File: src/rtl/mult_arbiter.sv
// mult_arbiter
//   Round-robin scheduler that shares one shift-add multiplier among NREQ
//   requesters. It latches the winner's operands, holds the multiplier start
//   level until the multiplier reports ready, captures the product, and then
//   presents it together with the requester id until the consumer accepts it.
//   A watchdog bounds the time spent waiting on the multiplier.
//
// Ports
//   clock        rising-edge clock
//   reset        asynchronous, active-high reset
//   req          per-requester request level, held until gnt
//   a_in, b_in   packed operands, requester i in bits [i*N +: N]
//   gnt          one-hot, one-cycle pulse: that requester's operands were taken
//   busy         high whenever the scheduler is not idle
//   mul_start    start level to the multiplier sequencer
//   mul_a, mul_b registered operands to the multiplier datapath
//   mul_ready    multiplier done
//   mul_product  multiplier result, valid while mul_ready
//   rsp_valid    response available
//   rsp_ready    consumer accepts response
//   rsp_id       requester owning the response
//   rsp_product  captured product (0 when the watchdog expired)
//   rsp_err      watchdog expired for this response
module mult_arbiter #(
   parameter int NREQ    = 4,
   parameter int N       = 8,
   parameter int TIMEOUT = 31
) (
   input  logic                    clock,
   input  logic                    reset,
   input  logic [NREQ-1:0]         req,
   input  logic [NREQ*N-1:0]       a_in,
   input  logic [NREQ*N-1:0]       b_in,
   output logic [NREQ-1:0]         gnt,
   output logic                    busy,
   output logic                    mul_start,
   output logic [N-1:0]            mul_a,
   output logic [N-1:0]            mul_b,
   input  logic                    mul_ready,
   input  logic [2*N-1:0]          mul_product,
   output logic                    rsp_valid,
   input  logic                    rsp_ready,
   output logic [$clog2(NREQ)-1:0] rsp_id,
   output logic [2*N-1:0]          rsp_product,
   output logic                    rsp_err
);

   localparam int IDW = $clog2(NREQ);
   // Watchdog only ever needs to hold values 0..TIMEOUT-1.
   localparam int WDW = $clog2(TIMEOUT);

   localparam logic [WDW-1:0]  WD_LAST  = WDW'(TIMEOUT - 1);
   localparam logic [IDW:0]    NREQ_EXT = (IDW + 1)'(NREQ);
   localparam logic [IDW-1:0]  ID_LAST  = IDW'(NREQ - 1);
   localparam logic [NREQ-1:0] GNT_ONE  = NREQ'(1);

   typedef enum logic [1:0] {
      S_IDLE = 2'd0,
      S_RUN  = 2'd1,
      S_RESP = 2'd2
   } state_t;

   state_t state;
   state_t state_next;

   logic [IDW-1:0] ptr;
   logic [IDW-1:0] ptr_next;
   logic [IDW-1:0] win_id;
   logic           win_any;
   logic [IDW:0]   rot_idx;
   logic [WDW-1:0] wdog;

   // Round-robin pick: scan requesters starting at ptr, wrapping around.
   // The scan runs from the farthest offset down to offset 0 so that the
   // last hit written is the nearest one at or after the pointer.
   always_comb begin
      win_any = 1'b0;
      win_id  = '0;
      rot_idx = '0;
      for (int k = NREQ - 1; k >= 0; k--) begin
         rot_idx = {1'b0, ptr} + (IDW + 1)'(k);
         if (rot_idx >= NREQ_EXT) begin
            rot_idx = rot_idx - NREQ_EXT;
         end
         if (req[rot_idx[IDW-1:0]]) begin
            win_any = 1'b1;
            win_id  = rot_idx[IDW-1:0];
         end
      end
   end

   // Next search starts just after the winner, modulo NREQ.
   assign ptr_next = (win_id == ID_LAST) ? '0 : win_id + 1'b1;

   always_ff @(posedge clock or posedge reset) begin
      if (reset) begin
         state <= S_IDLE;
      end else begin
         state <= state_next;
      end
   end

   // Ready has priority over the watchdog when both occur in the same cycle.
   always_comb begin
      state_next = state;
      case (state)
         S_IDLE: if (win_any) state_next = S_RUN;
         S_RUN:  if (mul_ready || (wdog == WD_LAST)) state_next = S_RESP;
         S_RESP: if (rsp_ready) state_next = S_IDLE;
         default: state_next = S_IDLE;
      endcase
   end

   // Status and the multiplier start level decode straight from state, so
   // they drop in the same cycle as an asynchronous reset. Start falls in
   // RESP, which together with the mandatory IDLE cycle gives the multiplier
   // at least two low cycles between jobs.
   assign busy      = (state != S_IDLE);
   assign mul_start = (state == S_RUN);
   assign rsp_valid = (state == S_RESP);

   always_ff @(posedge clock or posedge reset) begin
      if (reset) begin
         gnt         <= '0;
         ptr         <= '0;
         wdog        <= '0;
         mul_a       <= '0;
         mul_b       <= '0;
         rsp_id      <= '0;
         rsp_product <= '0;
         rsp_err     <= 1'b0;
      end else begin
         gnt <= '0;
         case (state)
            S_IDLE: begin
               if (win_any) begin
                  gnt    <= GNT_ONE << win_id;
                  mul_a  <= a_in[win_id*N +: N];
                  mul_b  <= b_in[win_id*N +: N];
                  rsp_id <= win_id;
                  ptr    <= ptr_next;
                  wdog   <= '0;
               end
            end
            S_RUN: begin
               wdog <= wdog + 1'b1;
               if (mul_ready) begin
                  rsp_product <= mul_product;
                  rsp_err     <= 1'b0;
               end else if (wdog == WD_LAST) begin
                  rsp_product <= '0;
                  rsp_err     <= 1'b1;
               end
            end
            default: begin
            end
         endcase
      end
   end

endmodule

File: config.mk
export PLATFORM = ihp-sg13g2
export DESIGN_NAME = mult_arbiter
export DESIGN_NICKNAME = d
export VERILOG_FILES = /design/src/rtl/mult_arbiter.sv
export SDC_FILE = /design/constraint.sdc
export NUM_CORES = 1
export LEC_CHECK = 0
export BUFFER_PORTS_ARGS = -buffer_cell sg13g2_buf_2
export CAP_MARGIN = 20
export CORE_ASPECT_RATIO = 0.75
export CORE_MARGIN = 20
export CORE_UTILIZATION = 29
export CTS_BUF_LIST = sg13g2_buf_4 sg13g2_buf_8 sg13g2_buf_16
export DETAILED_ROUTE_END_ITERATION = 8
export PLACE_DENSITY_LB_ADDON = 0.2
export SYNTH_ARGS = -nofsm -noshare
export SYNTH_HDL_FRONTEND = slang
export SYNTH_SLANG_ARGS = --single-unit
export TNS_END_PERCENT = 1
File: constraint.sdc
create_clock -name clock -period 1.3 [get_ports clock]
set_input_delay 0.065 -clock clock [delete_from_list [all_inputs] [get_ports clock]]
set_output_delay 0.065 -clock clock [all_outputs]
set_load 0.01 [all_outputs]
; Yosys cells after proc, flatten, opt, wreduce, memory -nomap -nowiden
; Cells that the tools add are included.
[op_classes]
magnitude_cmp = 8
n_reduce_logical = 9
muxes = 33
n_eq_ne = 7
n_shift = 3
addsub = 9
[ops]
columns = operator, n
row1 = variable part select 32 x 6 -> 8 bit, 2
row2 = two-way mux 16 bit, 2
row3 = two-way mux 2 bit, 12
row4 = "< comparator 2 x 3 -> 1 bit, second input constant", 4
row5 = two-way mux 1 bit, 10
row6 = case mux 5 bit (2 select lines), 1
row7 = "greater-or-equal comparator 3 bit, second input constant", 3
row8 = binary-select mux 1 bit (select 2 bit), 4
row9 = two-way mux 4 bit, 2
row10 = "subtractor 2 x 1 -> 2 bit, second input constant", 4
row11 = "adder 2 x 2 -> 3 bit, second input constant", 2
row12 = case mux 2 bit (3 select lines), 1
row13 = AND reduction 2 bit, 3
row14 = nonzero test 2 bit, 3
row15 = "adder 5 x 1 -> 5 bit, second input constant", 1
row16 = "== test 5 bit, second input constant", 1
row17 = two-way mux 5 bit, 1
row18 = "== test 2 bit, second input constant", 2
row19 = "inequality test 2 x 1 -> 1 bit, second input constant", 2
row20 = "<< shifter 1 x 2 -> 4 bit, first input constant", 1
row21 = "adder 2 x 1 -> 3 bit, second input constant", 1
row22 = "greater-or-equal comparator 2 x 3 -> 1 bit, second input constant", 1
row23 = AND reduction 3 bit, 1
row24 = "adder 2 x 1 -> 2 bit, second input constant", 1
row25 = other kinds (4), 4
[word_totals]
word_cells = 78
inputBits = 88
reg_bits = 48
out_inout_bits = 42

; Depth between registers and ports, before layout
; Gate-level depths: netlist of run 1.
[logic_depth]
ltp_word = 12
ltp_mapped = 7
depth_no_buf = 5

; Worst setup path after synthesis of run 1
; Ideal clock, no wire load.
[synth_path]
path_kind = register -> register
startpoint = register ptr[1]
endpoint = register mul_b[1]
stages_incl_launch_ff = 8
required_ns = 1.184
slack_ns = 0.188
n_path_buf = 2
setup_time_ns = 0.116
arrival_ns = 0.996
path_cell_list = dfrbpq_1 > nand2_1 > a221oi_1 > buf_4 > buf_8 > o21ai_1 > a221oi_1 > or3_1
[synth_between]
elab_chain_cells = 10
[synth_lines]
columns = element, line
row1 = from (decl), 66  ; logic [IDW-1:0] ptr;
row2 = from (signal assigned), 141  ; ptr <= ptr_next;
row3 = adder 2 x 2 -> 3 bit, 81  ; rot_idx = {1'b0, ptr} + (IDW + 1)'(k);
row4 = greater-or-equal comparator 3 bit / subtractor 2 x 1 -> 2 bit (equally long branches), "82, 83"
row5 = two-way mux 2 bit, 82  ; if (rot_idx >= NREQ_EXT) begin
row6 = binary-select mux 1 bit (select 2 bit), 85  ; if (req[rot_idx[IDW-1:0]]) begin
row7 = two-way mux 1 bit (implied by the code), 85
row8 = two-way mux 2 bit / two-way mux 1 bit (equally long branches) (4 in a row), 85
row9 = variable part select 32 x 6 -> 8 bit / AND reduction 2 bit (equally long branches), n/a
row10 = to (signal assigned), 139  ; mul_b <= b_in[win_id*N +: N];
row11 = to (decl), 38  ; output logic [N-1:0] mul_b,
; Several ways; a longest one is shown, not always the timed one. The select of a mux whose other input is x is not followed.
; A chain may end at the register's enable or synchronous reset.

; Final worst setup path of run 1
[layout_path]
startpoint = register ptr[0]
endpoint = register mul_b[1]
; The elaborated chain is that of the path after synthesis.

==> results.md, run 1 <==
- The run finished with clean final reports.
- The number of tap instances is 0.
- For this run, the share of the core covered by cells in the final layout is 40.4%.
- The tightest min-delay check is of the in2reg type.
- The max capacitance violation total is 0.
- The sum of Metal3 wire segment lengths after detailed routing is 6.39 mm.
- The kind of start point of the critical path is a register.
- Setup repair after global routing could not meet its margin everywhere.
- For this run, the detailed router's first-pass iteration total came to 4.
- The net count of the mapped netlist is 398.
- Relative to the synthesized area, the layout overhead comes to 33.1%.
- After detailed routing, the wire length on Metal2 is 7.32 mm.
- The worst-skew pair later-pin latency is 180 ps.
- Port buffering added 129 buffers.
- Static timing analysis puts the maximum clock frequency at 815 MHz.
- The total global-route track usage is 6.22%.
- In this run, placement finished with an instance count of 468.
- In the synthesized netlist, the number of instances is 310.
- The number of storage elements in the synthesis netlist is 48.
- STA classifies the critical path endpoint as a register.
- The final number of setup-violating endpoints is 0.
- The die is 154 um tall.
- The detail route stage leaves a number of antenna-violating nets equal to 0.
- For this run, the number of Yosys warnings is 1.
- Along the worst hold path, the cell count comes to 3.
- TritonCTS built the clock tree.
- The first-pass GRT wire length is 20.8 mm.
- The die covers 29700 sq um.
- The worst slack after detailed placement is 19.2 ps.
- The via count of the first global-routing pass is 3012.
- The synthesized area per cell is 16.3 sq um.
- Across the VDD grid, the largest voltage drop is 0.00917 V.
- The detail-routed via count per cell is 5.89.
- Data arrives at the worst endpoint at 1290 ps.
- After synthesis, the netlist uses 26 different library cells.
- The total DRC errors in the routed layout is 0.
- The placed instance area is 6490 sq um.
- The number of sinks on the clock net is 48.
- Cells with a size suffix above 1 make up 34.6% of the layout.
- The clock passes through at most 2 buffers.
- The highest fanout seen on the critical path is 6.
- Summing internal, switching and leakage power gives 6.71 mW.
- The floorplan die width is 192 um.
- The leakage power is 656 nW.
- The proportion of synthesized chip area in sequential cells is 46.6%.
- The final weighted congestion of routability-driven global placement is 0.526.
- The final critical delay including setup and external delays is 1230 ps.
- For this design the ratio of total power to cell area is 1000 nW/um^2.
- The final number of max-transition violations is 0.
- The hold path endpoint is state[1]$_DFFE_PP0P_.
- The repair_antennas step left the layout with diodes totalling 0.
- The path depth of the worst reg2reg path is 8.
- For this block, the initial DRC count from the detailed router was 133.
- The leftover overflow at the end of global routing is 0.
- The number of failing hold endpoints at the final stage is 0.
- The Metal4 wire length is 86 um.
- Counting the buffers created by CTS gives 9.
- The fill cell total of the finished layout is 1072.
- The region available for standard cell placement spans 16600 sq um.
- The total negative slack is 0 ps.
- Summing all non-filler instances in the final layout gives an area of 6720 sq um.
- The deepest level of the CTS H-tree is 3.
- In this run the critical register-to-register path is captured at mul_b[1]$_DFFE_PP0P_.
- The cell sitting at the root of the clock tree is a buf_8.
- The initial utilization of the core area, before any placement, comes to 30.3%.
- The slew at the pin with the worst max-slew slack is 241 ps.
- Pin placement for this block handled 130 I/O pins.
- The worst hold path begins at rsp_ready.
- The setup path with the least slack is of type reg2reg.
- The portion of the clock cycle consumed by the worst path in the final layout is 94.4%.
- The clock-pin transition on the worst setup and hold timing paths is 30 ps.
- The setup slack of the most critical reg-to-reg path is 70 ps.
- After synthesis the cells add up to 5050 sq um.
- The startpoint identified for the worst register-to-register timing path is ptr[0]$_DFFE_PP0P_.
- The floorplan has 29 rows.
- The final worst hold slack is 82.6 ps.
- The wire length after detailed routing is 13.8 mm.
- The worst pin sits at a relative slew slack of 90.4%.
- The worst-case clock skew is 3.31 ps.
- The post-layout net count is 567.
- The number of antenna violations at the first check in global routing was 0.
- The max-fanout violation count is 0.
- The wire-length estimate of the detail-placed layout is 11.5 mm.
- The filler-free cell count of the finished design is 477.
- The overall via count from detail_route is 2810.
- The setup slack of the critical path after layout is 73.3 ps.
- Data on the critical path is required at its endpoint by 1360 ps.
- The pin count of the biggest net entering global routing is 9.
- Dividing the detail-routed wire length by the instance count gives 28.9 um.
-- cells by family (layout without fill, tap and decap cells) --
group	Yosys count	in the layout	synth area share [%]
flops	48	48	46.6
buf+inv	39	206	6.58
compound gates	98	98	20.7
xor+xnor	2	2	0.575
simple gates	123	123	25.5
-- repair_timing --
item / CTS / global route
setup buffers: 0 / 1
hold buffers: 0 / 0
resized for setup: 0 / 5
setup endpoints to repair: 0 / 15
-- critical path, stage by stage (launching register included) --
cell and delay (ps):
dfrbpq_1 210, inv_1 50, a221oi_1 140, buf_2 140
buf_2 110, buf_2 120, o21ai_1 70, a221oi_1 150
or3_1 120
-- worst max-delay path by stage --
stage | depth (start not counted) | start | to | slack, ps
after floorplan | 1 | reset | gnt[0]$_DFF_PP0_ | 190
after global placement | 8 | ptr[1]$_DFFE_PP0P_ | mul_a[7]$_DFFE_PP0P_ | 80
after detailed placement | 8 | ptr[1]$_DFFE_PP0P_ | mul_b[3]$_DFFE_PP0P_ | 20
after CTS | 8 | ptr[1]$_DFFE_PP0P_ | mul_b[3]$_DFFE_PP0P_ | 10
after global routing | 8 | ptr[1]$_DFFE_PP0P_ | mul_a[4]$_DFFE_PP0P_ | -20
final | 8 | ptr[0]$_DFFE_PP0P_ | mul_b[1]$_DFFE_PP0P_ | 70
-- report_power, final --
group          internal [mW]  switching [mW]
Clock                  0.509           0.374
Combinational           1.37            1.30
Sequential              2.93           0.230
Total                   4.81            1.91
-- layout make-up --
class | count | area (sq um) | share of cell area, %
clock buffer | 9 | 212 | 3.16
multi-input combinational | 223 | 2360 | 35.2
inverter | 12 | 65.3 | 0.973
sequential | 48 | 2350 | 35.0
timing repair buffer | 185 | 1720 | 25.6
-- layer usage --
layer | GRT usage, % | vias to the layer above | part of all wire (%)
Metal4 | 0.0302 | 0 | 0.62
Metal1 | - | 1474 | -
Metal2 | 15.0 | 1314 | 53
Metal5 | 0 | - | 0
Metal3 | 10.3 | 22 | 46
-- flip-flops by register name, summed over array words and instances (netlist names) --
signal and flops:
gnt 4, rsp_id 2, mul_a 8, mul_b 8, rsp_err 1, rsp_product 16, wdog 5, state 2
ptr 2
-- layout by cell type (no fill, tap or decap), drive strengths merged, types with 12 or more instances in the layout --
master	n
dfrbpq	48
and2	33
a21oi	19
o21ai	44
inv	12
nand3b	32
a221oi	17
a21o	17
or3	17
buf	194
-- cell usage after synthesis, drive strengths merged --
cell	count	share of area (%)
a21oi	19	3.4
nand2	8	1.2
a21o	17	4.3
o21ai	44	7.9
nand2b	4	0.72
inv	12	1.3
nor2	8	1.2
nand3	2	0.36
xnor2	2	0.58
dfrbpq	48	47
a22oi	1	0.22
a221oi	17	4.9
and2	33	5.9
nand4	2	0.43
or3	17	4.3
nand3b	32	8.1
or2	6	1.1
nor2b	6	1.2
nor4	1	0.43
nor3	4	0.72
buf	27	5.3
(Power assumes the default switching activity.)
==> run 2, diff against run 1 <==
Settings changed: CORE_ASPECT_RATIO 0.75 to 0.9, CORE_UTILIZATION 29 to 50.
==> results.md, run 2 (synthesized netlist as in run 1, its figures left out) <==
- In the final layout, the registers with the most flip-flops are rsp_product: 16 flops, mul_a: 8 flops, mul_b: 8 flops.
- The final number of setup-violating endpoints was 0 (unchanged).
- In this run the critical register-to-register path is launched from ptr[0]$_DFFE_PP0P_.
- The post-layout net count is 571 (+0.71%).
- The switching power is 1.83 mW (-3.8%).
- Setup repair after global routing could not meet its margin everywhere.
- The proportion of total power due to net switching came to 29.1% (+0.72 points).
- The placed instance area was 6440 sq um (-0.67%).
- The cell-internal power is 4.46 mW (-7.2%).
- The post-cts hold buffer count was 0 (unchanged).
- The multi-input gate area in the final layout is 2370 sq um (+0.23%).
- The worst supply voltage drop on vdd is 0.00800 V (-13%).
- The first-pass GRT wire length is 19.8 mm (-5.0%).
- The number of inserted diodes is 0 (unchanged).
- The number of buffers created by CTS is 9 (unchanged).
- The overall via count from detail_route was 2835 (+0.89%).
- The I/O pin total is 130 (unchanged).
- The first-pass iteration count of the detailed router came to 4 (unchanged).
- The library cell used most frequently in the layout, excluding fill and tap cells, is buf_2.
- The Metal4 wire length was 275 um (+220%).
- The initial detailed-routing violation count is 159 (+20%).
- The layout-stage area growth over the synthesis result is 31.5%.
- Counting flops per register, the top entry is rsp_product.
- The placed wire-length estimate after detailed placement came to 10.8 mm (-6.1%).
- The number of failing hold endpoints at the final stage came to 0 (unchanged).
- The number of antenna violations at the first check in global routing is 0 (unchanged).
- The tightest min-delay check is of the in2reg type.
- The post-route Metal2 wirelength is 6.76 mm (-7.7%).
- The final worst hold slack is 29.8 ps (-52.9 ps).
- The overall die area came to 19700 sq um (-33%).
- The power per cell area is 949 nW/um^2 (-5.1%).
- The final instance area is 6640 sq um (-1.2%).
- The max capacitance violation total came to 0 (unchanged).
- Walking the worst path, the cells encountered are inv_1 -> a221oi_1 -> buf_4 -> buf_1 -> buf_1 -> o21ai_1 -> a221oi_1 -> or3_1.
- The tree is rooted in a buf_4.
- The fill cell total of the finished layout came to 474 (-56%).
- The total global-route track usage is 8.97% (+2.7 points).
- The worst-skew pair later-pin latency came to 230 ps (+50 ps).
- The number of sinks on the clock net is 48 (unchanged).
- The worst-case headroom to the max-slew limit is 92.6% (+2.2 points).
- The launch point of the critical path is ptr[0]$_DFFE_PP0P_.
- The sequential share of power came to 49.9% (+2.8 points).
- The final weighted congestion of routability-driven global placement came to 0.561 (+6.8%).
- The filler-free cell count of the finished design came to 481 (+0.84%).
- The number of tap instances is 0 (unchanged).
- The deepest level of the CTS H-tree is 3 (unchanged).
- The data required time of the worst path is 1410 ps (+50 ps).
- The total DRC errors in the routed layout is 0 (unchanged).
- The share of post-route cells with drive strength above 1 came to 34.9% (+0.34 points).
- The worst setup path is captured at a register.
- The number of buffer cells added on primary ports is 129 (unchanged).
- The core footprint is 9580 sq um (-42%).
- The average wire per cell in the routed design is 26.9 um (-7.0%).
- The slowest stage cell on the critical path is dfrbpq_1.
- The setup slack of the most critical reg-to-reg path came to 40 ps (-30 ps).
- The count of nets left with antenna violations after detail routing is 0 (unchanged).
- The CTS tree is built.
- The y dimension of the die is 135 um (-12%).
- The via count of the first global-routing pass is 2959 (-1.8%).
- The timing-limited maximum frequency came to 795 MHz (-2.4%).
- The leakage power is 226 nW (-65%).
- By startpoint and endpoint, the worst setup path is classified as reg2reg.
- The deepest clock path buffer count is 2 (unchanged).
- The starting utilization of the core area came to 52.7% (+22 points).
- The max-fanout violation count is 0 (unchanged).
- The most critical setup path has its endpoint at mul_b[5]$_DFFE_PP0P_.
- The total placed cells including tap cells is 467 (-0.21%).
- In the layout the commonest cells are 146 x buf_2, 48 x dfrbpq_1, 44 x o21ai_1, 34 x buf_1, 33 x and2_1.
- The clock-pin transition on the worst setup and hold timing paths is 50 ps (+20 ps).
- The portion of the clock cycle consumed by the worst path in the final layout is 96.7% (+2.4 points).
- The share of power burned in combinational logic is 41.1% (+1.3 points).
- The pin count of the biggest net entering global routing came to 9 (unchanged).
- The final number of max-transition violations is 0 (unchanged).
- The sum of Metal3 wire segment lengths after detailed routing is 5.91 mm (-7.5%).
- The total negative slack was 0 ps (unchanged).
- The number of flip-flops under the largest register name is 16 (unchanged).
- The flow ran to the end, and the final reports show no timing, DRC or antenna violations.
- The final critical delay including setup and external delays is 1260 ps (+30.6 ps).
- The capture instance of the worst register-to-register path is mul_b[5]$_DFFE_PP0P_.
- The worst path arrival time is 1370 ps (+80 ps).
- The slew at the pin with the worst max-slew slack is 185 ps (-55.7 ps).
- The path depth of the worst reg2reg path came to 8 (unchanged).
- The worst-case clock skew is 8.75 ps (+5.44 ps).
- The clock network power share came to 9.0% (-4.2 points).
- The flip-flop and latch area is 2350 sq um (about the same).
- The highest fanout seen on the critical path is 6 (unchanged).
- STA classifies the critical path startpoint as a register.
- The leftover overflow at the end of global routing was 0 (unchanged).
- The wire length after detailed routing is 12.9 mm (-6.2%).
- The detail-routed via count per cell came to 5.89 (about the same).
- The floorplan die width is 146 um (-24%).
- The total number of placement rows was 24 (-17%).
- The largest stage delay on the critical path came to 220 ps (about the same).
-- run 2: cell types whose count changed in the layout (fill, tap and decap cells not counted), sizes merged --
cell,change
buf,+4
-- run 2: worst min path at each step --
stage                     startpoint                    to  slack, ps  depth (start not counted)
after floorplan            rsp_ready  state[1]$_DFFE_PP0P_        190                          2
after global placement     rsp_ready  state[1]$_DFFE_PP0P_        270                          3
after detailed placement   rsp_ready  state[1]$_DFFE_PP0P_        270                          3
after CTS                  rsp_ready  state[1]$_DFFE_PP0P_         30                          3
after global routing       rsp_ready  state[1]$_DFFE_PP0P_         20                          3
final                      rsp_ready  state[1]$_DFFE_PP0P_         30                          3
-- run 2: area by class of cell --
type	count	share of cell area, %
Inverter	12	0.984
Timing Repair Buffer	189	25.9
Clock buffer	9	1.97
Sequential cell	48	35.4
Multi-Input combinational cell	223	35.7
-- run 2: what timing repair did --
item	4_1_cts	5_1_grt
setup endpoints to repair	0	16
setup buffers	0	5
gates resized for setup	0	9
-- run 2: critical path, delay by kind of cell (launching register included) --
kind,cells,cell delay (ps)
DFF,1,220
and+or+nand+nor,1,120
buffers and inverters,4,390
AOI/OAI and AO/OA,3,400
-- run 2: power groups by stage --
stage	Sequential (mW)	Clock (mW)	Combinational, mW
2_1_floorplan	3.24	0	1.42
3_3_place_gp	3.14	0	2.51
3_5_place_dp	3.17	0	2.55
4_1_cts	3.14	0.580	2.57
5_1_grt	3.19	0.625	2.86
6_report	3.14	0.564	2.59
-- run 2: through the flow --
stage / setup WS (ps) / util (%) / power, mW
2_1_floorplan: 188 / - / 4.66
3_3_place_gp: 56.9 / 67.3 / 5.65
3_5_place_dp: 61.9 / 67.3 / 5.72
4_1_cts: 40.7 / 68.6 / 6.29
5_1_grt: -16.6 / 69.3 / 6.67
6_report: 42.7 / 69.3 / 6.30
-- run 2: layer usage --
metal	GRT usage [%]	vias to the layer above	part of all wire, %
Metal2	22.4	1285	52
Metal4	0	0	2.1
Metal1	-	1488	-
Metal5	0	-	0
Metal3	14.6	62	46
==> run 3, diff against run 2 <==
Settings changed: RECOVER_POWER set to 25.
==> results.md, run 3 (synthesized netlist as in run 1, its figures left out) <==
- The Metal4 wire length was 288 um (+4.7%).
- The final instance area is 6620 sq um (-0.16%).
- The max-fanout violation count is 0 (unchanged).
- The starting utilization of the core area is 52.7% (unchanged).
- The number of sinks on the clock net was 48 (unchanged).
- The worst-case clock skew is 8.05 ps (-0.692 ps).
- The first-pass iteration count of the detailed router is 4 (unchanged).
- The number of flip-flops under the largest register name was 16 (unchanged).
- The power per cell area is 951 nW/um^2 (+0.18%).
- The timing-limited maximum frequency was 797 MHz (+0.26%).
- The slew at the pin with the worst max-slew slack is 249 ps (+64.3 ps).
- The number of buffer cells added on primary ports is 129 (unchanged).
- The wire length after detailed routing is 12.9 mm (about the same).
- STA classifies the critical path startpoint as a register.
- The deepest clock path buffer count was 2 (unchanged).
- The worst slack after detailed placement came to 61.9 ps (unchanged).
- The via count of the first global-routing pass is 2959 (unchanged).
- The final number of setup-violating endpoints was 0 (unchanged).
- The post-layout net count is 571 (unchanged).
- The portion of the clock cycle consumed by the worst path in the final layout came to 96.5% (-0.26 points).
- The overall via count from detail_route is 2824 (-0.39%).
- The total number of placement rows was 24 (unchanged).
- After detailed routing, no signal wire sits above Metal4.
- The number of tap instances is 0 (unchanged).
- The initial detailed-routing violation count is 175 (+10%).
- The worst setup path is captured at a register.
- The post-route Metal2 wirelength is 6.77 mm (+0.18%).
- The leftover overflow at the end of global routing is 0 (unchanged).
- In the layout the commonest cells are 144 x buf_2, 48 x dfrbpq_1, 44 x o21ai_1, 37 x buf_1, 33 x and2_1.
- The leakage power is 226 nW (about the same).
- The number of buffers created by CTS came to 9 (unchanged).
- The count of nets left with antenna violations after detail routing came to 0 (unchanged).
- The largest stage delay on the critical path is 220 ps (about the same).
- Leaving out fill and tap cells, the most frequent cell in the layout is buf_2.
- The overall die area came to 19700 sq um (unchanged).
- The path type of the worst min-delay path is in2reg.
- The root buffer cell chosen for the clock tree is buf_4.
- The number of failing hold endpoints at the final stage is 0 (unchanged).
- The I/O pin total is 130 (unchanged).
- The total negative slack came to 0 ps (unchanged).
- The cell depth of the worst min-delay path is 3 (unchanged).
- The number of antenna violations at the first check in global routing was 0 (unchanged).
- The number of inserted diodes is 0 (unchanged).
- The max capacitance violation total is 0 (unchanged).
- The fill cell total of the finished layout was 476 (+0.42%).
- The detail-routed via count per cell is 5.87 (-0.39%).
- The final weighted congestion of routability-driven global placement is 0.561 (unchanged).
- The floorplan die width is 146 um (unchanged).
- The clock-pin transition on the worst setup and hold timing paths is 50 ps (about the same).
- TritonCTS built the clock tree.
- The flow ran to the end, and the final reports show no timing, DRC or antenna violations.
- The deepest level of the CTS H-tree was 3 (unchanged).
- Setup repair after global routing could not meet its margin everywhere.
- The critical path goes through inv_1 -> a221oi_1 -> buf_4 -> buf_1 -> buf_1 -> o21ai_1 -> a221oi_1 -> or3_1.
- The register ranked first by flip-flop count is rsp_product.
- The area growth from synthesis to layout is 31.3%.
- The worst-skew pair later-pin latency came to 230 ps (about the same).
- The path depth of the worst reg2reg path is 8 (unchanged).
- The first-pass GRT wire length is 19.8 mm (unchanged).
- On the critical path, the stage with the largest delay is an instance of dfrbpq_1.
- The final number of max-transition violations is 0 (unchanged).
- The data required time of the worst path is 1410 ps (about the same).
- In the final layout, the registers with the most flip-flops are rsp_product: 16 flops, mul_a: 8 flops, mul_b: 8 flops.
- The final critical delay including setup and external delays came to 1250 ps (-3.32 ps).
- The worst-case headroom to the max-slew limit is 90.1% (-2.6 points).
- The startpoint-to-endpoint class of the critical path is reg2reg.
- The worst supply voltage drop on vdd is 0.00799 V (about the same).
- The average wire per cell in the routed design is 26.9 um (about the same).
- The placed instance area is 6440 sq um (unchanged).
- The setup slack of the critical path after layout is 46.1 ps (+3.32 ps).
- The share of post-route cells with drive strength above 1 is 34.3% (-0.62 points).
- The core footprint is 9580 sq um (unchanged).
- The y dimension of the die is 135 um (unchanged).
- The total DRC errors in the routed layout is 0 (unchanged).
- The sum of Metal3 wire segment lengths after detailed routing is 5.89 mm (-0.34%).
- The worst path arrival time came to 1370 ps (about the same).
- The overall power of the completed layout is 6.30 mW (about the same).
- The total global-route track usage is 8.97% (unchanged).
- The highest fanout seen on the critical path is 6 (unchanged).
- The pin count of the biggest net entering global routing is 9 (unchanged).
- The placed wire-length estimate after detailed placement came to 10.8 mm (unchanged).
-- run 3: cell count changes in the layout (fill, tap and decap cells not counted) --
cell,previous run,this run
buf_1,34,37
buf_2,146,144
buf_4,16,15
-- run 3: per-stage QoR --
step | hold slack (ps) | cells | util, %
final | 29.2 | 481 | 69.1
after global placement | 265 | 467 | 67.3
after detailed placement | 272 | 467 | 67.3
after CTS | 27.2 | 476 | 68.6
after global routing | 22.3 | 481 | 69.1
after floorplan | 193 | 310 | -
-- run 3: routing by layer --
metal,vias to the layer above,global-route usage [%]
Metal5,-,0
Metal3,48,14.6
Metal2,1289,22.4
Metal1,1487,-
Metal4,0,0
-- run 3: area by class of cell --
class | instances | area [sq um] | area share (%)
Timing Repair Buffer | 189 | 1710 | 25.8
Inverter | 12 | 65.3 | 0.986
Clock buffer | 9 | 131 | 1.97
Multi-Input combinational cell | 223 | 2370 | 35.7
Sequential cell | 48 | 2350 | 35.5
-- run 3: worst paths after layout --
check	start	to	slack, ps
setup reg to reg	ptr[0]$_DFFE_PP0P_	mul_b[5]$_DFFE_PP0P_	50
hold reg to reg	rsp_id[1]$_DFFE_PP0P_	rsp_id[1]$_DFFE_PP0P_	290
hold / removal	rsp_ready	state[1]$_DFFE_PP0P_	30
min in group asynchronous	reset	rsp_product[13]$_DFFE_PP0P_	150
max in group asynchronous	reset	mul_a[7]$_DFFE_PP0P_	560
setup / recovery	ptr[0]$_DFFE_PP0P_	mul_b[5]$_DFFE_PP0P_	50
-- run 3: where the power goes --
part,internal [mW],switching (mW)
logic,1.29,1.31
registers,2.92,0.222
clock network,0.254,0.308
total,4.46,1.84
-- run 3: what timing repair did --
action / CTS / global route
gates resized for setup: 0 / 9
setup buffers: 0 / 5
hold buffers: 0 / 0
endpoints found under the setup margin: 0 / 16
-- run 3: worst max-delay path, delay by kind of cell, from the launching register on --
family	cells	cell delay, ps
AOI/OAI and AO/OA	3	400
buffers and inverters	4	390
and+or+nand+nor	1	130
DFF	1	220
